The PDK used here is IHP SG13G2 with a modified .lib file: the timing, capacitance and power values were changed, while the .lef, .gds and wire RC files are unchanged. All results below are for the modified .lib, and differ from what the original PDK gives.

==> src/rtl/traffic_pattern_gen.sv <==
// Serialises a programmable vehicle pattern (Bike=0, Car=1) MSB first over a valid/ready stream.
// Optional `TRAFFIC_PATTERN_GEN_NOISE_EN fills inter-pattern gaps with LFSR filler traffic.
module traffic_pattern_gen #(
  parameter int unsigned PAT_W = 5,
  parameter int unsigned REP_W = 8,
  parameter int unsigned GAP_W = 4
) (
  input  logic             clk,
  input  logic             rst,
  input  logic             start,
  input  logic [PAT_W-1:0] pattern,
  input  logic [REP_W-1:0] repeat_cnt,
  input  logic [GAP_W-1:0] gap,
  input  logic             ready_in,
  output logic             d_out,
  output logic             valid_out,
  output logic             busy,
  output logic             done
);

  localparam int unsigned IDX_W = (PAT_W > 1) ? $clog2(PAT_W) : 1;
  localparam logic [IDX_W-1:0] LAST_IDX = IDX_W'(PAT_W - 1);

  typedef enum logic [1:0] {
    S_IDLE = 2'd0,
    S_SEND = 2'd1,
    S_GAP  = 2'd2,
    S_DONE = 2'd3
  } state_t;

  state_t           state;
  logic [PAT_W-1:0] pattern_q;
  logic [REP_W-1:0] rep_q;
  logic [GAP_W-1:0] gap_q;
  logic [GAP_W-1:0] gap_cnt;
  logic [IDX_W-1:0] idx;

  logic             xfer;
  logic             last_bit;
  logic             last_rep;
  logic [IDX_W-1:0] idx_nxt;
  logic             bit_nxt;
  logic             msb_q;

  assign xfer     = valid_out & ready_in;
  assign last_bit = (idx == LAST_IDX);
  assign last_rep = (rep_q == REP_W'(1));
  assign idx_nxt  = idx + IDX_W'(1);
  // Only consumed when idx is not the last bit, so idx_nxt never runs past the pattern.
  assign bit_nxt  = pattern_q[LAST_IDX - idx_nxt];
  assign msb_q    = pattern_q[PAT_W-1];

`ifdef TRAFFIC_PATTERN_GEN_NOISE_EN
  logic [7:0] lfsr;
  logic [7:0] lfsr_nxt;
  assign lfsr_nxt = {lfsr[6:0], lfsr[7] ^ lfsr[5] ^ lfsr[4] ^ lfsr[3]};
`endif

  always_ff @(posedge clk) begin
    if (rst) begin
      state     <= S_IDLE;
      pattern_q <= '0;
      rep_q     <= '0;
      gap_q     <= '0;
      gap_cnt   <= '0;
      idx       <= '0;
      d_out     <= 1'b0;
      valid_out <= 1'b0;
      busy      <= 1'b0;
      done      <= 1'b0;
`ifdef TRAFFIC_PATTERN_GEN_NOISE_EN
      lfsr      <= 8'hA5;
`endif
    end else begin
      case (state)
        S_IDLE: begin
          d_out     <= 1'b0;
          valid_out <= 1'b0;
          busy      <= 1'b0;
          done      <= 1'b0;
          if (start) begin
            pattern_q <= pattern;
            rep_q     <= (repeat_cnt == '0) ? REP_W'(1) : repeat_cnt;
            gap_q     <= gap;
            idx       <= '0;
            state     <= S_SEND;
            valid_out <= 1'b1;
            d_out     <= pattern[PAT_W-1];
            busy      <= 1'b1;
          end
        end

        S_SEND: begin
          if (xfer) begin
            if (last_bit) begin
              idx   <= '0;
              rep_q <= rep_q - REP_W'(1);
              if (last_rep) begin
                state     <= S_DONE;
                valid_out <= 1'b0;
                d_out     <= 1'b0;
                done      <= 1'b1;
              end else if (gap_q == '0) begin
                d_out <= msb_q;
              end else begin
                gap_cnt <= gap_q;
                state   <= S_GAP;
`ifdef TRAFFIC_PATTERN_GEN_NOISE_EN
                valid_out <= 1'b1;
                d_out     <= lfsr[0];
`else
                valid_out <= 1'b0;
                d_out     <= 1'b0;
`endif
              end
            end else begin
              idx   <= idx_nxt;
              d_out <= bit_nxt;
            end
          end
        end

        S_GAP: begin
`ifdef TRAFFIC_PATTERN_GEN_NOISE_EN
          // Filler bits obey the handshake: count and LFSR move only on accepted bits.
          if (xfer) begin
            lfsr    <= lfsr_nxt;
            gap_cnt <= gap_cnt - GAP_W'(1);
            if (gap_cnt == GAP_W'(1)) begin
              state <= S_SEND;
              d_out <= msb_q;
            end else begin
              d_out <= lfsr_nxt[0];
            end
          end
`else
          gap_cnt <= gap_cnt - GAP_W'(1);
          if (gap_cnt == GAP_W'(1)) begin
            state     <= S_SEND;
            valid_out <= 1'b1;
            d_out     <= msb_q;
          end
`endif
        end

        S_DONE: begin
          state     <= S_IDLE;
          done      <= 1'b0;
          busy      <= 1'b0;
          valid_out <= 1'b0;
          d_out     <= 1'b0;
        end

        default: begin
          state     <= S_IDLE;
          done      <= 1'b0;
          busy      <= 1'b0;
          valid_out <= 1'b0;
          d_out     <= 1'b0;
        end
      endcase
    end
  end

endmodule

==> config.mk <==
export PLATFORM = ihp-sg13g2
export DESIGN_NAME = traffic_pattern_gen
export DESIGN_NICKNAME = d
export VERILOG_FILES = /design/src/rtl/traffic_pattern_gen.sv
export SDC_FILE = /design/constraint.sdc
export NUM_CORES = 1
export LEC_CHECK = 0
export BUFFER_PORTS_ARGS = -buffer_cell sg13g2_buf_2
export CAP_MARGIN = 10
export CORE_MARGIN = 24
export CORE_UTILIZATION = 30
export CTS_CLUSTER_SIZE = 6
export DETAILED_ROUTE_END_ITERATION = 10
export LIB_FILES = /design/modified/sg13g2_stdcell_typ_1p20V_25C.lib
export PLACE_DENSITY_LB_ADDON = 0.1
export SLEW_MARGIN = 20
export SYNTH_ARGS = -nofsm -noshare
export SYNTH_HDL_FRONTEND = slang
export SYNTH_SLANG_ARGS = --single-unit
==> constraint.sdc <==
create_clock -name clk -period 2.2 [get_ports clk]
set_clock_uncertainty 0.05 [all_clocks]
set_input_delay 0.33 -clock clk [delete_from_list [all_inputs] [get_ports clk]]
set_output_delay 0.33 -clock clk [all_outputs]
set_load 0.01 [all_outputs]
==> ihp-sg13g2_excerpts/config.mk <==
# Excerpt of ihp-sg13g2/config.mk
# A value set with ?= is a default, which the design's own settings replace.
export DONT_USE_CELLS += \
sg13g2_lgcp_1 \
sg13g2_sighold \
sg13g2_slgcp_1 \
sg13g2_dfrbp_2
export IO_PLACER_V ?= Metal2
export IO_PLACER_H ?= Metal3
export CORE_MARGIN ?= 17.5
export PLACE_DENSITY ?= 0.65
export MIN_ROUTING_LAYER    ?= Metal2
export MAX_ROUTING_LAYER    ?= Metal5
==> ihp-sg13g2_excerpts/tech.lef <==
# Excerpt of ihp-sg13g2/lef/sg13g2_tech.lef
LAYER Metal2
  TYPE ROUTING ;
  DIRECTION VERTICAL ;
  PITCH 0.48 ;
  WIDTH 0.20 ;
END Metal2
LAYER Metal3
  TYPE ROUTING ;
  DIRECTION HORIZONTAL ;
  PITCH 0.42 ;
  WIDTH 0.20 ;
END Metal3
LAYER Metal4
  TYPE ROUTING ;
  DIRECTION VERTICAL ;
  PITCH 0.48 ;
  WIDTH 0.20 ;
END Metal4
LAYER Metal5
  TYPE ROUTING ;
  DIRECTION HORIZONTAL ;
  PITCH 0.42 ;
  WIDTH 0.20 ;
END Metal5
# Excerpt of ihp-sg13g2/lef/sg13g2_stdcell.lef
SITE CoreSite
  CLASS CORE ;
  SIZE 0.48 BY 3.78 ;
END CoreSite
==> ihp-sg13g2_excerpts/setRC.tcl <==
# Excerpt of ihp-sg13g2/setRC.tcl
# kohm/um and pF/um, for estimates until the routed wires are extracted.
set_layer_rc -layer Metal2 -resistance 2.53519E-03 -capacitance 1.69121E-04
set_layer_rc -layer Metal3 -resistance 1.54329E-03 -capacitance 1.82832E-04
set_layer_rc -layer Metal4 -resistance 6.31424E-04 -capacitance 1.66454E-04
set_layer_rc -layer Metal5 -resistance 6.84051E-04 -capacitance 8.57431E-05
set_wire_rc -signal -resistance 2.07259E-03 -capacitance 1.73072E-04
set_wire_rc -clock -resistance 2.48603E-03 -capacitance 1.44812E-04
==> ihp-sg13g2_excerpts/modified/cells.lib <==
/* modified .lib (not the original values) */
/* An excerpt, not the whole library; the values are the modified ones that the flow read. It holds,
   for a selection of cell families, the type with the most instances after synthesis of run 1. Some
   cells of the worst setup path after layout of run 1 are included. Some of that path's arcs have
   their delay table, with only the index points near the path's slews and loads. Where several
   tables fit an arc's edges, the slowest sets its delay; tables that set no delay on this path are
   left out. Further tables are examples, with their first few index points only. Other cells,
   attributes and tables are omitted. */
/* /design/modified/sg13g2_stdcell_typ_1p20V_25C.lib (modified) */
library (sg13g2_stdcell_typ_1p20V_25C) {
  delay_model : table_lookup;
  capacitive_load_unit (1,pf);
  leakage_power_unit : "1pW";
  time_unit : "1ns";
  voltage_unit : "1V";
  nom_voltage : 1.2;
  power_lut_template (POWER_7x7ds1) {
    variable_1 : input_transition_time;
    variable_2 : total_output_net_capacitance;
  }
  lu_table_template (TIMING_DELAY_7x7ds1) {
    variable_1 : input_net_transition;
    variable_2 : total_output_net_capacitance;
  }
  power_lut_template (passive_POWER_7x1ds1) {
    variable_1 : input_transition_time;
  }
  cell (sg13g2_a21oi_1) {
    area : 9.072;
    cell_leakage_power : 72.1205;
    pin (Y) {
      direction : "output";
      function : "!((A1*A2)+B1)";
      timing () {
        related_pin : "A2";
        timing_sense : negative_unate;
        timing_type : combinational;
        cell_rise (TIMING_DELAY_7x7ds1) {
          index_1 ("0.0186, 0.0966");
          index_2 ("0.001, 0.0234");
          values ( \
            "0.0434069, 0.147296", \
            "0.0656684, 0.173513" \
          );
        }
      }
      internal_power () {
        related_pin : "B1";
        rise_power (POWER_7x7ds1) {
          index_1 ("0.0186, 0.0966");
          index_2 ("0.001, 0.0234, 0.039");
          values ( \
            "0.00233707, 0.00280336, 0.00276035", \
            "0.00227512, 0.00254401, 0.00259406" \
          );
        }
      }
    }
    pin (A1) {
      direction : "input";
      capacitance : 0.0036167;
    }
    pin (A2) {
      direction : "input";
      capacitance : 0.00365939;
    }
    pin (B1) {
      direction : "input";
      capacitance : 0.00345395;
    }
  }
  cell (sg13g2_and2_1) {
    area : 9.072;
    cell_leakage_power : 88.0704;
    pin (X) {
      direction : "output";
      function : "(A*B)";
      timing () {
        related_pin : "A";
        timing_sense : positive_unate;
        timing_type : combinational;
        cell_rise (TIMING_DELAY_7x7ds1) {
          index_1 ("0.0186, 0.0966");
          index_2 ("0.001, 0.0234");
          values ( \
            "0.0450823, 0.0918558", \
            "0.0669713, 0.114407" \
          );
        }
      }
    }
    pin (A) {
      direction : "input";
      capacitance : 0.00353416;
    }
    pin (B) {
      direction : "input";
      capacitance : 0.00352521;
    }
  }
  cell (sg13g2_buf_1) {
    area : 7.2576;
    cell_leakage_power : 56.2617;
    pin (X) {
      direction : "output";
      function : "A";
      timing () {
        related_pin : "A";
        timing_sense : positive_unate;
        timing_type : combinational;
        cell_rise (TIMING_DELAY_7x7ds1) {
          index_1 ("0.0186, 0.0966, 0.174");
          index_2 ("0.001, 0.0234, 0.039");
          values ( \
            "0.0457248, 0.10609, 0.14618", \
            "0.0763364, 0.13729, 0.177445", \
            "0.095485, 0.157117, 0.197196" \
          );
        }
      }
    }
    pin (A) {
      direction : "input";
      capacitance : 0.00226339;
    }
  }
  cell (sg13g2_dfrbpq_1) {
    area : 48.9888;
    cell_leakage_power : 444.149;
    pin (Q) {
      direction : "output";
      function : "IQ";
      timing () {
        related_pin : "CLK";
        timing_sense : non_unate;
        timing_type : rising_edge;
        cell_fall (TIMING_DELAY_7x7ds1) {
          index_1 ("0.0186, 0.0966");
          index_2 ("0.0234, 0.039");
          values ( \
            "0.23003, 0.268104", \
            "0.271538, 0.309763" \
          );
        }
      }
    }
    pin (CLK) {
      direction : "input";
      capacitance : 0.00271429;
      internal_power () {
        rise_power (passive_POWER_7x1ds1) {
          index_1 ("0.0186, 0.0966, 0.174");
          values ( \
            "0.00662808, 0.0063963, 0.00641214" \
          );
        }
      }
    }
    pin (D) {
      direction : "input";
      capacitance : 0.00139123;
    }
    pin (RESET_B) {
      direction : "input";
      capacitance : 0.00498493;
    }
    ff (IQ,IQN) {
      clear : "RESET_B'";
      clocked_on : "CLK";
      next_state : "D";
    }
  }
  cell (sg13g2_inv_1) {
    area : 5.4432;
    cell_leakage_power : 40.322;
    pin (Y) {
      direction : "output";
      function : "!(A)";
      timing () {
        related_pin : "A";
        timing_sense : negative_unate;
        timing_type : combinational;
        cell_rise (TIMING_DELAY_7x7ds1) {
          index_1 ("0.0186, 0.0966, 0.174");
          index_2 ("0.001, 0.0234");
          values ( \
            "0.020976, 0.0865948", \
            "0.0406301, 0.129927", \
            "0.0504485, 0.164251" \
          );
        }
      }
    }
    pin (A) {
      direction : "input";
      capacitance : 0.0031542;
    }
  }
  cell (sg13g2_mux2_1) {
    area : 18.144;
    cell_leakage_power : 177.364;
    pin (X) {
      direction : "output";
      function : "(!S*A0)+(S*A1)";
      timing () {
        related_pin : "S";
        timing_sense : negative_unate;
        timing_type : combinational;
        when : "(A0 * !A1)";
        cell_fall (TIMING_DELAY_7x7ds1) {
          index_1 ("0.174, 0.3294, 0.6408");
          index_2 ("0.001, 0.0234, 0.039");
          values ( \
            "0.235785, 0.316167, 0.360572", \
            "0.273014, 0.353511, 0.397794", \
            "0.327469, 0.407995, 0.452394" \
          );
        }
      }
    }
    pin (A0) {
      direction : "input";
      capacitance : 0.00294738;
    }
    pin (A1) {
      direction : "input";
      capacitance : 0.00305769;
    }
    pin (S) {
      direction : "input";
      capacitance : 0.00535333;
    }
  }
  cell (sg13g2_nand2_1) {
    area : 7.2576;
    cell_leakage_power : 69.8712;
    pin (Y) {
      direction : "output";
      function : "!(A*B)";
      internal_power () {
        related_pin : "B";
        rise_power (POWER_7x7ds1) {
          index_1 ("0.0186, 0.0966, 0.174");
          index_2 ("0.001, 0.0234");
          values ( \
            "0.00170715, 0.00183627", \
            "0.00157364, 0.00171714", \
            "0.00167546, 0.00166317" \
          );
        }
      }
    }
    pin (A) {
      direction : "input";
      capacitance : 0.00337654;
    }
    pin (B) {
      direction : "input";
      capacitance : 0.0034844;
    }
  }
  cell (sg13g2_nand3b_1) {
    area : 12.7008;
    pin (Y) {
      direction : "output";
      function : "!(!A_N*B*C)";
      timing () {
        related_pin : "A_N";
        timing_sense : positive_unate;
        timing_type : combinational;
        cell_fall (TIMING_DELAY_7x7ds1) {
          index_1 ("0.0186, 0.0966, 0.174");
          index_2 ("0.0234, 0.039");
          values ( \
            "0.177667, 0.255124", \
            "0.203879, 0.281557", \
            "0.220061, 0.297895" \
          );
        }
      }
    }
    pin (A_N) {
      direction : "input";
      capacitance : 0.0026004;
    }
    pin (B) {
      direction : "input";
      capacitance : 0.00347852;
    }
    pin (C) {
      direction : "input";
      capacitance : 0.00349811;
    }
  }
  cell (sg13g2_nor2_1) {
    area : 7.2576;
    cell_leakage_power : 52.2418;
    pin (Y) {
      direction : "output";
      function : "!(A+B)";
    }
    pin (A) {
      direction : "input";
      capacitance : 0.00352719;
    }
    pin (B) {
      direction : "input";
      capacitance : 0.00338611;
    }
  }
  cell (sg13g2_nor4_2) {
    area : 21.7728;
    pin (Y) {
      direction : "output";
      function : "!(A+B+C+D)";
      timing () {
        related_pin : "C";
        timing_sense : negative_unate;
        timing_type : combinational;
        cell_rise (TIMING_DELAY_7x7ds1) {
          index_1 ("0.174, 0.3294, 0.6408");
          index_2 ("0.001, 0.0468");
          values ( \
            "0.155985, 0.496131", \
            "0.183149, 0.554696", \
            "0.219125, 0.660705" \
          );
        }
      }
    }
    pin (A) {
      direction : "input";
      capacitance : 0.0066803;
    }
    pin (B) {
      direction : "input";
      capacitance : 0.00663191;
    }
    pin (C) {
      direction : "input";
      capacitance : 0.00657959;
    }
    pin (D) {
      direction : "input";
      capacitance : 0.00641941;
    }
  }
  cell (sg13g2_o21ai_1) {
    area : 9.072;
    cell_leakage_power : 93.7136;
    pin (Y) {
      direction : "output";
      function : "!((A1+A2)*B1)";
      timing () {
        related_pin : "A1";
        timing_sense : negative_unate;
        timing_type : combinational;
        cell_rise (TIMING_DELAY_7x7ds1) {
          index_1 ("0.0186, 0.0966");
          index_2 ("0.001, 0.0234, 0.039");
          values ( \
            "0.0461206, 0.154303, 0.228379", \
            "0.0657903, 0.176662, 0.250934" \
          );
        }
      }
    }
    pin (A1) {
      direction : "input";
      capacitance : 0.00401214;
    }
    pin (A2) {
      direction : "input";
      capacitance : 0.00397531;
    }
    pin (B1) {
      direction : "input";
      capacitance : 0.00381946;
    }
  }
  cell (sg13g2_or2_1) {
    area : 9.072;
    cell_leakage_power : 85.0223;
    pin (X) {
      direction : "output";
      function : "(A+B)";
      timing () {
        related_pin : "A";
        timing_sense : positive_unate;
        timing_type : combinational;
        cell_rise (TIMING_DELAY_7x7ds1) {
          index_1 ("0.0186, 0.0966, 0.174");
          index_2 ("0.001, 0.0234");
          values ( \
            "0.0687674, 0.149256", \
            "0.114107, 0.195234", \
            "0.143346, 0.225534" \
          );
        }
      }
    }
    pin (A) {
      direction : "input";
      capacitance : 0.00244406;
    }
    pin (B) {
      direction : "input";
      capacitance : 0.00227415;
    }
  }
  cell (sg13g2_tiehi) {
    area : 7.2576;
    cell_leakage_power : 24.3878;
    pin (L_HI) {
      direction : "output";
      function : "1";
    }
  }
  cell (sg13g2_xnor2_1) {
    area : 14.5152;
    cell_leakage_power : 134.389;
    pin (Y) {
      direction : "output";
      function : "!(A^B)";
      timing () {
        related_pin : "A";
        timing_sense : non_unate;
        timing_type : combinational;
        cell_rise (TIMING_DELAY_7x7ds1) {
          index_1 ("0.0186, 0.0966, 0.174");
          index_2 ("0.001, 0.0234");
          values ( \
            "0.0549401, 0.188279", \
            "0.0827572, 0.220769", \
            "0.100038, 0.248831" \
          );
        }
      }
    }
    pin (A) {
      direction : "input";
      capacitance : 0.00584666;
    }
    pin (B) {
      direction : "input";
      capacitance : 0.00529184;
    }
  }
}
(results with the modified .lib)
* After elaboration in Yosys (flattened, before gate mapping) *
Index checks and enable logic that the tools add are counted.

word-level totals
  register bits after elaboration = 30
  output and inout port bits = 4
  logic and storage cells = 88

cells by class
  $add $sub $neg = 4
  magnitude comparators = 1
  eq/ne operators = 14
  multiplexer cells = 42
  bitwise logic cells = 1
  reduce and logical (&&, ||, !) cells = 16

operators with widths
  kind                 count
  $mux 8               4
  $mux 1               16
  $mux 4               4
  $pmux 8 s2           1
  $ne 2x2->1 const B   7
  $mux 2               6
  $reduce_and 4->1     3
  $reduce_and 5->1     2
  $mux 3               3
  $eq 8x1->1 const B   1
  $logic_not 8->1      1
  $pmux 1 s4           2
  $pmux 2 s4           1
  $pmux 4 s2           1
  $reduce_bool 2->1    4
  $sub 8x1->8 const B  1
  $pmux 3 s2           1
  $eq 2x2->1 const B   2
  $eq 4x1->1 const B   1
  $logic_not 4->1      1
  $lt 3x4->1 const B   1
  $pmux 1 s2           2
  $reduce_and 2->1     2
  $sub 4x1->4 const B  1
  10 further kinds     10

* Logic depth before layout (Yosys ltp) *
Gate-level depths: netlist of run 1.

  depth in word-level cells = 7
  depth in mapped cells = 8

* Least setup slack after synthesis of run 1 *
Ideal clock, no wire load.

  path type = input port to flip-flop
  from = in ready_in
  to = reg gap_cnt[1]
  library setup time = 0.135 ns
  arrival = 1.080 ns
  data required time = 2.015 ns
  setup slack = 0.935 ns
  stages on the path = 5
  path buffers = 0
  path through = and2_2 > nand3b_1 > nor4_2 > mux2_1 > a21oi_1

on the way
  longest elaborated chain between the ends = 3

ends and longest elaborated chain
  item                               RTL line  source
  start, declared                    14        input logic ready_in,
  $and 1x1->1                        45        assign xfer = valid_out & ready_in;
  $ne 2x2->1 (no source line)        -
  $reduce_and 5->1 (no source line)  -
  end signal, assigned               106       gap_cnt <= gap_q;
  end signal, assigned               137       gap_cnt <= gap_cnt - GAP_W'(1);
  end, declared                      35        logic [GAP_W-1:0] gap_cnt;

No other way between the ends.
A chain may end at the register's enable or synchronous reset.

* Worst setup path in the final report of run 1 *
  from = reg idx[1]
  to = reg gap_cnt[2]

on the way
  longest elaborated chain between the ends = 3

ends and longest elaborated chain
  item                               RTL line  source
  start, declared                    36        logic [IDX_W-1:0] idx;
  start signal, assigned             117       idx <= idx_nxt;
  $eq 3x3->1                         46        assign last_bit = (idx == LAST_IDX);
  $ne 2x2->1 (no source line)        -
  $reduce_and 5->1 (no source line)  -

No other way between the ends.

* Use of the excerpt's cells after synthesis of run 1 *
instances and area
  library cell                   count  area (sq um)
  nand2_1                        36     261.3
  a21oi_1                        31     281.2
  dfrbpq_1                       30     1469.7
  nor2_1                         18     130.6
  o21ai_1                        12     108.9
  buf_1                          8      58.1
  inv_1                          8      43.5
  and2_1                         6      54.4
  mux2_1                         5      90.7
  nor4_2                         4      87.1
  or2_1                          4      36.3
  nand3b_1                       2      25.4
  xnor2_1                        1      14.5
  tiehi                          1      7.3
  types not in the excerpt (18)  58     663.8
  all cells                      224    3332.8

* Worst setup path after layout of run 1, arc by arc *
Loads are pin plus wire capacitance. Wire resistance can move a delay away from a plain table lookup.

launch
  path type = flip-flop to flip-flop
  clock arrival at the launching flip-flop = 0.1988 ns

arc by arc
  library cell  pins      transitions   wire delay to the input (ns)  slew at the input (ns)  load (pF)  arc delay (ns)  output arrival (ns)
  dfrbpq_1      CLK -> Q  rise -> fall  0.0000                        0.0309                  0.0351     0.2650          0.4638
  nand2b_2      A_N -> Y  fall -> fall  0.0002                        0.1241                  0.0211     0.1472          0.6113
  nand3b_1      A_N -> Y  fall -> fall  0.0003                        0.0812                  0.0239     0.2012          0.8128
  nor4_2        C -> Y    fall -> rise  0.0004                        0.1792                  0.0185     0.2872          1.1004
  mux2_1        S -> X    rise -> fall  0.0002                        0.2585                  0.0059     0.2735          1.3742
  a21oi_1       A2 -> Y   fall -> rise  0.0001                        0.0514                  0.0019     0.0572          1.4314

end of the path
  arrival = 1.4314 ns
  data required time = 2.2230 ns
  setup slack = 0.7916 ns

(results with the modified .lib)
==> qor.txt, run 1 <==
outcome: complete, no violations
fmax: 710 MHz
wire per inst: 22.8 microns
Max-Cap Viols: 0
GRT Residual Overflow: 0
row cnt: 27
Max Root-Sink Buffers: 2
CTS resizes: 0
vias in the first global route: 1822
Clock Root Buffer: buf_4
Setup Viol. Count Final: 0
Initial Util: 31.1%
RR Startpoint: idx[1]
cell chain of the critical path: nand2b_2 -> nand3b_1 -> nor4_2 -> mux2_1 -> a21oi_1
CP endpoint kind: register
PwrDens: 364 nW/um^2
actual slew at the worst max-slew pin: 0.378 ns
postcts setup bufs: 0
Worst Hold Class: in2reg
Post-Syn Instances: 224
Max FO, Critical Path: 8
proportion of layout cells with a drive suffix above 1: 15.6%
Worst slew margin: 84.9%
die span in y: 153 microns
initial antenna violation count: 0
Ant. Diodes: 0
die area: 23500 sq um
highest-count cells in the layout ignoring fill and taps: nand2_1, a21oi_1, dfrbpq_1, tiehi, buf_2
endpoints failing hold: 0
slowest stage delay, CP: 0.29 ns
final wirelength: 6.60 mm
Vias: 1645
CTS tree: built
fin util: 36.3%
Post-Route Setup TNS: 0 ns
final instance area: 3890 sq um
Pwr Total: 1.42 mW
Via density: 5.69
WP data required: 2.22 ns
die width: 153 microns
fillers: 735
synthesized area: 3330 sq um
worst setup path startpoint: idx[1]
Critical Path Slowest Stage Cell: nor4_2
synth warn: 1
Total GRT Usage: 4.07%
Core Region: 10700 sq um
CTS Buf Count: 9
Worst EP arrival: 1.43 ns
Yosys cell types: 32
hold path start: pattern[3]
Mean Syn Cell Area: 14.9 sq um
insertion delay to the later sink of the worst-skew pair: 0.20 ns
post-synthesis sequential area ratio: 44.1%
Clock Sinks: 30
Pleak: 195 nW
1st-iter DRT viols: 56
Final GP Congestion: 0.482
DR WL Metal3: 3.15 mm
maximum vdd drop: 2680 uV
Pre-antenna DRT Iters: 4
number of I/O port buffers: 24
first-pass GRT wire length: 10.5 mm
hpwl dp: 5.31 mm
post-route ant nets: 0
Critical Path Source Type: register
commonest non-fill, non-tap cell in the layout: nand2_1
DR WL Metal4: 73 microns
post-route clock period utilization: 64.0%
fin. max-slew vios: 0
flops & latches, synth: 30
DRC: 0
Tapcells: 0
H-tree lvl count: 3
hold buffers post-CTS: 0
RSZ-0062 raised after global routing: false
largest net degree at the start of global routing: 9
max-fanout violation count: 0
# IOs: 25
Clock transition at path regs: 0.03 ns
nets@finish: 310
Metal2 WL: 3.37 mm
placed cell area: 3740 sq um
critical path class: reg2reg
minimum clock period: 1.41 ns
Area Overhead vs Synth: 16.8%
==> cell type report <==
class / count / area (sq um) / share of cell area (%)
inverter: 9 / 61.7 / 1.58
tie: 30 / 218 / 5.59
timing repair buffer: 35 / 298 / 7.64
clock buffer: 11 / 149 / 3.82
sequential: 30 / 1470 / 37.7
multi-input combinational: 174 / 1700 / 43.6
==> state kept, by name, indices dropped and copies added (netlist names) <==
| signal | count |
|---|---|
| busy | 1 |
| d_out | 1 |
| done | 1 |
| gap_cnt | 4 |
| gap_q | 4 |
| idx | 3 |
| pattern_q | 5 |
| rep_q | 8 |
| state | 2 |
| valid_out | 1 |
==> cell usage after synthesis <==
master,number,area share [%]
a21o_1,5,1.9
a21oi_1,31,8.4
a221oi_1,2,0.87
a22oi_1,8,2.6
and2_1,6,1.6
and2_2,1,0.33
and4_1,2,0.87
buf_1,8,1.7
buf_4,1,0.44
buf_8,1,0.71
dfrbpq_1,30,44
inv_1,8,1.3
inv_8,1,0.54
mux2_1,5,2.7
nand2_1,36,7.8
nand2b_1,7,1.9
nand2b_2,2,0.87
nand3_1,5,1.4
nand3b_1,2,0.76
nand4_1,3,0.98
nor2_1,18,3.9
nor2b_1,5,1.4
nor2b_2,2,0.76
nor3_1,4,1.1
nor4_1,5,1.6
nor4_2,4,2.6
o21ai_1,12,3.3
or2_1,4,1.1
or3_1,1,0.38
or4_1,3,1.3
tiehi,1,0.22
xnor2_1,1,0.44
==> power by group <==
part	internal, mW	switching [mW]
Combinational	0.189	0.361
Clock	0.112	0.128
Sequential	0.542	0.0868
==> metal layers <==
metal	vias to the layer above	global-route usage, %	share of wire [%]
Metal5	-	0	0
Metal4	0	0	1.1
Metal3	17	7.31	48
Metal2	725	9.13	51
Metal1	903	-	-
==> through the flow <==
| step | hold WS (ns) | setup slack [ns] | std cells |
|---|---|---|---|
| 2_1_floorplan | 0.233 | 0.935 | 253 |
| 3_3_place_gp | 0.248 | 0.763 | 278 |
| 3_5_place_dp | 0.253 | 0.753 | 278 |
| 4_1_cts | 0.215 | 0.776 | 289 |
| 5_1_grt | 0.210 | 0.633 | 289 |
| 6_report | 0.229 | 0.792 | 289 |
==> critical path, delay by kind of cell, from the launching register on <==
kind             cells  cell delay, ns
AND/OR/NAND/NOR      3            0.64
AO/OA/AOI/OAI        1            0.06
multiplexers         1            0.27
flip-flops           1            0.27
==> worst paths after layout <==
kind,slack (ns),to,depth (start not counted)
worst max-delay path,0.79,gap_cnt[2],5
worst min-delay path,0.23,pattern_q[3],3
worst max register to register,0.79,gap_cnt[2],5
worst min register to register,0.26,pattern_q[2],2
==> logic make-up (layout without fill, tap and decap cells) <==
family | after synthesis | after routing | synth area share (%)
other | 1 | 30 | 0.218
multiplexers | 5 | 5 | 2.72
AND/OR/NAND/NOR | 110 | 110 | 30.7
buffers and inverters | 19 | 55 | 4.74
flip-flops | 30 | 30 | 44.1
AO/OA/AOI/OAI | 58 | 58 | 17.1
XOR/XNOR | 1 | 1 | 0.436
(Power assumes the default switching activity.)
==> inputs of run 2 (changes only) <==
- ABC_AREA: not set -> 1
- clock period: 2.2 -> 1.4 ns (I/O delays scaled with it)
(results with the modified .lib)
==> run 2 against run 1 <==
Against the previous run:
- first-iteration DRC count rose by 7.1%
- final area shrank 1.4%
- non-clock buffer count up 1
- count of clock-buffer cells in the layout stayed put
- flip-flop and latch count stayed put
- sequential power up 69%
- global-route usage decreased by 0.31 points
- clock power grew 59%
- largest cell class unchanged
==> qor.txt, run 2 <==
outcome: complete, no violations (unchanged)
Seq pwr share: 40.4% (was 44.4%)
die width: 152 microns (was 153 microns)
switching pwr: 1.18 mW (was 0.576 mW)
synth warn: 1 (unchanged)
Largest regs: rep_q (8), pattern_q (5) (unchanged)
largest net degree at the start of global routing: 9 (unchanged)
initial antenna violation count: 0 (unchanged)
Vias: 1645 (unchanged)
CTS tree: built (unchanged)
cell taking the most area after synthesis: dfrbpq_1 (unchanged)
synthesized area: 3240 sq um (was 3330 sq um)
Largest register FFs: 8 (unchanged)
DRC: 0 (unchanged)
fillers: 682 (was 735)
fin util: 37.7% (was 36.3%)
flops & latches, synth: 30 (unchanged)
Core Region: 10200 sq um (was 10700 sq um)
vias in the first global route: 1666 (was 1822)
Pleak: 184 nW (was 195 nW)
highest-count cells in the layout ignoring fill and taps: nand2_1, a21oi_1, o21ai_1, dfrbpq_1, tiehi (was nand2_1, a21oi_1, dfrbpq_1, tiehi, buf_2)
critical path class: reg2reg (unchanged)
Synth top area share: 45.4% (was 44.1%)
proportion of layout cells with a drive suffix above 1: 15.9% (was 15.6%)
nets@finish: 335 (was 310)
Max Root-Sink Buffers: 2 (unchanged)
Tapcells: 0 (unchanged)
CP endpoint kind: register (unchanged)
Area Overhead vs Synth: 18.7% (was 16.8%)
hpwl dp: 5.05 mm (was 5.31 mm)
Setup Viol. Count Final: 0 (unchanged)
fmax: 799 MHz (was 710 MHz)
hold path start: rst (was pattern[3])
worst setup path startpoint: state[1] (was idx[1])
DR WL Metal4: 43 microns (was 73 microns)
max-fanout violation count: 0 (unchanged)
Total GRT Usage: 3.76% (was 4.07%)
row cnt: 26 (was 27)
Gate power share: 45.0% (was 38.7%)
GRT Residual Overflow: 0 (unchanged)
number of I/O port buffers: 24 (unchanged)
Metal2 WL: 3.34 mm (was 3.37 mm)
Final GP Congestion: 0.469 (was 0.482)
commonest non-fill, non-tap cell in the layout: nand2_1 (unchanged)
maximum vdd drop: 5400 uV (was 2680 uV)
final worst slack: 0.149 ns (was 0.792 ns)
final wirelength: 6.21 mm (was 6.60 mm)
Clock Root Buffer: buf_4 (unchanged)
DR WL Metal3: 2.82 mm (was 3.15 mm)
Post-Route Setup TNS: 0 ns (unchanged)
die area: 23100 sq um (was 23500 sq um)
endpoints failing hold: 0 (unchanged)
post-route clock period utilization: 89.4% (was 64.0%)
Net Sw Frac: 44.9% (was 40.6%)
Critical Path Source Type: register (unchanged)
Clock transition at path regs: 0.04 ns (was 0.03 ns)
Pre-antenna DRT Iters: 4 (unchanged)
post-route ant nets: 0 (unchanged)
PwrDens: 682 nW/um^2 (was 364 nW/um^2)
CTS Buf Count: 9 (unchanged)
Ant. Diodes: 0 (unchanged)
pre-CTS setup slack: 0.152 ns (was 0.753 ns)
minimum clock period: 1.25 ns (was 1.41 ns)
Worst Hold Class: in2reg (unchanged)
die span in y: 152 microns (was 153 microns)
Yosys cell types: 24 (was 32)
hold buffers post-CTS: 0 (unchanged)
# IOs: 25 (unchanged)
internal power: 1.44 mW (was 0.843 mW)
WP data required: 1.41 ns (was 2.22 ns)
Worst slew margin: 87.8% (was 84.9%)
Synth Flop Type: dfrbpq_1 (unchanged)
Max FO, Critical Path: 8 (unchanged)
first-pass GRT wire length: 9.92 mm (was 10.5 mm)
most common cell in the netlist: nand2_1 (unchanged)
Via density: 5.24 (was 5.69)
actual slew at the worst max-slew pin: 0.306 ns (was 0.378 ns)
clock network power share: 14.6% (was 16.9%)
Max-Cap Viols: 0 (unchanged)
Most flops, register: rep_q (unchanged)
1st-iter DRT viols: 60 (was 56)
insertion delay to the later sink of the worst-skew pair: 0.20 ns (about the same)
Initial Util: 31.7% (was 31.1%)
post-synthesis sequential area ratio: 45.4% (was 44.1%)
RR Startpoint: state[1] (was idx[1])
CTS resizes: 0 (unchanged)
Post-Syn Instances: 245 (was 224)
Clock Sinks: 30 (unchanged)
top post-synthesis cells by area: dfrbpq_1, nand2_1, a21oi_1 (was dfrbpq_1, a21oi_1, nand2_1)
H-tree lvl count: 3 (unchanged)
Synth top cells by count: nand2_1, a21oi_1, o21ai_1 (was nand2_1, a21oi_1, dfrbpq_1)
postcts setup bufs: 0 (unchanged)
wire per inst: 19.8 microns (was 22.8 microns)
RSZ-0062 raised after global routing: false (unchanged)
Worst EP arrival: 1.26 ns (was 1.43 ns)
Mean Syn Cell Area: 13.2 sq um (was 14.9 sq um)
fin. max-slew vios: 0 (unchanged)
## run 2: changes by cell type in the layout (fill, tap and decap cells not counted), sizes merged, moves of 8 or more
cell and change:
inv +25, o21ai +22, nor4 -8, nand2 +18
## run 2: stage by stage
step | instances | instance area, sq um | hold WS (ns) | total power [mW]
floorplan | 274 | 3450 | 0.231 | 1.95
CTS | 314 | 3840 | 0.119 | 2.66
finish | 314 | 3840 | 0.131 | 2.62
global route | 314 | 3840 | 0.117 | 2.87
global placement | 303 | 3690 | 0.245 | 2.27
detailed placement | 303 | 3690 | 0.251 | 2.25
## run 2: worst paths after layout
check,slack [ns],cells past startpoint,end
min reg2reg,0.26,2,busy
min,0.13,2,rep_q[1]
max,0.15,8,gap_cnt[3]
max reg2reg,0.15,8,gap_cnt[3]
## run 2: cell families (layout without fill, tap and decap cells)
| family | after synthesis | count (layout) | share of synthesized area [%] |
|---|---|---|---|
| xor+xnor | 2 | 2 | 0.897 |
| buf+inv | 41 | 81 | 8.13 |
| simple gates | 95 | 95 | 23.5 |
| other cells | 1 | 30 | 0.224 |
| flops | 30 | 30 | 45.4 |
| compound gates | 76 | 76 | 21.8 |
## run 2: layout make-up
type	count	area [sq um]	area share, %
Sequential cell	30	1470	38.3
Clock buffer	11	149	3.87
Multi-Input combinational cell	173	1500	38.9
Tie cell	30	218	5.67
Timing Repair Buffer	36	305	7.94
Inverter	34	205	5.34
## run 2: worst max-delay path: stages, from the launching register on
cell      delay, ns
dfrbpq_1       0.27
inv_4          0.06
nand2_2        0.07
inv_1          0.10
o21ai_1        0.08
o21ai_1        0.18
nor2_2         0.17
nand2_1        0.07
a21oi_1        0.05
## run 2: power groups by stage
stage                     Clock (mW)  Combinational [mW]  Sequential, mW
final                          0.382                1.18            1.06
after global routing           0.443                1.35            1.08
after CTS                      0.404                1.19            1.06
after detailed placement           0                1.18            1.07
after global placement             0                1.20            1.07
after floorplan                    0               0.906            1.04
## run 2: layer usage
metal	track usage [%]	share of wire [%]
Metal2	8.67	54
Metal3	6.58	45
Metal4	0	0.69
Metal5	0	0
==> inputs of run 3 (changes only) <==
- CORE_ASPECT_RATIO: not set -> 1.4
(results with the modified .lib)
==> run 3 against run 2 <==
Against the previous run:
- sequential share of layout area fell by 0.14 points
- critical path depth rose by 1
- core utilization barely moved
- sequential power barely moved
- die area rose by 0.61%
- final cell count rose by 0.64%
- global-route usage rose by 0.58 points
- count of clock-buffer cells in the layout did not move
- via count rose by 4.9%
- clock power fell by 2%
- worst hold slack got worse by 0.0039 ns
- final area rose by 0.38%
- largest cell class unchanged
==> qor.txt, run 3 (synthesis results as in run 2) <==
row cnt: 31 (was 26)
Clock transition at path regs: 0.03 ns (was 0.04 ns)
worst setup path startpoint: state[1] (unchanged)
Metal4 Use GR: 0% (unchanged)
largest net degree at the start of global routing: 9 (unchanged)
initial antenna violation count: 0 (unchanged)
actual slew at the worst max-slew pin: 0.213 ns (was 0.306 ns)
final wirelength: 6.74 mm (was 6.21 mm)
Critical Path Slowest Stage Cell: dfrbpq_1 (unchanged)
Vias: 1726 (was 1645)
DR WL Metal4: 142 microns (was 43 microns)
Worst Path Buf+Inv: 4 (was 2)
first-pass GRT wire length: 10.7 mm (was 9.92 mm)
Pleak: 183 nW (was 184 nW)
number of I/O port buffers: 24 (unchanged)
post-route clock period utilization: 86.7% (was 89.4%)
critical path class: reg2reg (unchanged)
fmax: 824 MHz (was 799 MHz)
die span in y: 171 microns (was 152 microns)
Worst slew margin: 91.5% (was 87.8%)
Total GRT Usage: 4.34% (was 3.76%)
proportion of layout cells with a drive suffix above 1: 15.8% (was 15.9%)
CTS tree: built (unchanged)
critical path's top delay family: buffers and inverters (was simple AND/OR/NAND/NOR gates)
DRC: 0 (unchanged)
nets@finish: 337 (was 335)
CP endpoint kind: register (unchanged)
final instance area: 3860 sq um (was 3840 sq um)
vias in the first global route: 1696 (was 1666)
fin. max-slew vios: 0 (unchanged)
Clock Sinks: 30 (unchanged)
Pre-antenna DRT Iters: 4 (unchanged)
Area Overhead vs Synth: 19.2% (was 18.7%)
Metal2 WL: 3.80 mm (was 3.34 mm)
cell chain of the critical path: inv_4 -> nand2_2 -> inv_1 -> buf_1 -> buf_1 -> nand2_1 -> nand2_1 -> nand2_1 -> a21oi_1 (was inv_4 -> nand2_2 -> inv_1 -> o21ai_1 -> o21ai_1 -> nor2_2 -> nand2_1 -> a21oi_1)
max-fanout violation count: 0 (unchanged)
setup slack, reg-to-reg: 0.19 ns (was 0.15 ns)
outcome: complete, no violations (unchanged)
postcts setup bufs: 0 (unchanged)
Max FO, Critical Path: 8 (unchanged)
RR Startpoint: state[1] (unchanged)
Core Region: 10200 sq um (about the same)
Setup Viol. Count Final: 0 (unchanged)
endpoints failing hold: 0 (unchanged)
grt Metal2 use: 11.8% (was 8.67%)
DR WL Metal3: 2.80 mm (was 2.82 mm)
wire per inst: 21.3 microns (was 19.8 microns)
die area: 23200 sq um (was 23100 sq um)
Critical Path Source Type: register (unchanged)
1st-iter DRT viols: 97 (was 60)
Initial Util: 31.6% (was 31.7%)
Worst Hold Class: in2reg (unchanged)
RSZ-0062 raised after global routing: false (unchanged)
slowest stage delay, CP: 0.25 ns (was 0.27 ns)
Pwr Total: 2.66 mW (was 2.62 mW)
commonest non-fill, non-tap cell in the layout: nand2_1 (unchanged)
# IOs: 25 (unchanged)
hpwl dp: 5.44 mm (was 5.05 mm)
CP Depth: 9 (was 8)
GR peak layer: Metal2 (unchanged)
RR Endpoint: rep_q[6] (was gap_cnt[3])
insertion delay to the later sink of the worst-skew pair: 0.20 ns (about the same)
Post-Route Setup TNS: 0 ns (unchanged)
CTS resizes: 0 (unchanged)
Final GP Congestion: 0.505 (was 0.469)
highest-count cells in the layout ignoring fill and taps: nand2_1, a21oi_1, o21ai_1, dfrbpq_1, tiehi (unchanged)
H-tree lvl count: 3 (unchanged)
PwrDens: 690 nW/um^2 (was 682 nW/um^2)
Ant. Diodes: 0 (unchanged)
Tapcells: 0 (unchanged)
crit path to: rep_q[6] (was gap_cnt[3])
Max-Cap Viols: 0 (unchanged)
Most flops, register: rep_q (unchanged)
CTS Buf Count: 9 (unchanged)
Largest register FFs: 8 (unchanged)
Clock Root Buffer: buf_4 (unchanged)
Most common cell on crit path: nand2_1 (was o21ai_1)
Worst Hold Depth: 3 (was 2)
Largest regs: rep_q (8), pattern_q (5) (unchanged)
maximum vdd drop: 7990 uV (was 5400 uV)
placed cell area: 3710 sq um (was 3690 sq um)
GRT Residual Overflow: 0 (unchanged)
WP data required: 1.42 ns (was 1.41 ns)
Worst EP arrival: 1.24 ns (was 1.26 ns)
post-route ant nets: 0 (unchanged)
hold buffers post-CTS: 0 (unchanged)
Via density: 5.46 (was 5.24)
Max Root-Sink Buffers: 2 (unchanged)
fin util: 37.7% (about the same)
minimum clock period: 1.21 ns (was 1.25 ns)
die width: 136 microns (was 152 microns)
worst r2r path cells: 9 (was 8)
global-route track usage on Metal3: 6.17% (was 6.58%)
run 3: how the worst min path moves through the flow:
stage | startpoint | slack [ns] | end
floorplan | pattern_q[2] | 0.23 | pattern_q[2]
global placement | busy | 0.25 | busy
detailed placement | busy | 0.25 | busy
CTS | pattern[0] | 0.11 | pattern_q[0]
global route | pattern[0] | 0.1 | pattern_q[0]
finish | pattern[0] | 0.13 | pattern_q[0]
run 3: routing by layer:
metal / up-vias / share of wire, %
Metal4: 0 / 2.1
Metal5: - / 0
Metal3: 35 / 41
Metal2: 759 / 56
Metal1: 932 / -
run 3: layout make-up:
type,count,area (sq um)
fillers,707,6380
multi-input cells,173,1500
flip-flops and latches,30,1470
repair buffers,38,319
tie cells,30,218
inverters,34,205
clock buffers,11,149
run 3: report_power, final:
part,internal (mW),switching (mW),total (mW)
Combinational,0.354,0.867,1.22
Sequential,0.917,0.144,1.06
Clock,0.175,0.200,0.376
Total,1.45,1.21,2.66
run 3: per-stage QoR:
stage	hold slack, ns	setup WS (ns)	instances
2_1_floorplan	0.231	0.390	274
3_3_place_gp	0.247	0.231	305
3_5_place_dp	0.253	0.195	305
4_1_cts	0.113	0.177	316
5_1_grt	0.0992	0.0958	316
6_report	0.127	0.186	316
run 3: worst reg2reg max path, stage by stage, from the launching register on:
cell and delay [ns]:
dfrbpq_1 0.25, inv_4 0.06, nand2_2 0.09, inv_1 0.08, buf_1 0.14, buf_1 0.19, nand2_1 0.09, nand2_1 0.04
nand2_1 0.04, a21oi_1 0.06
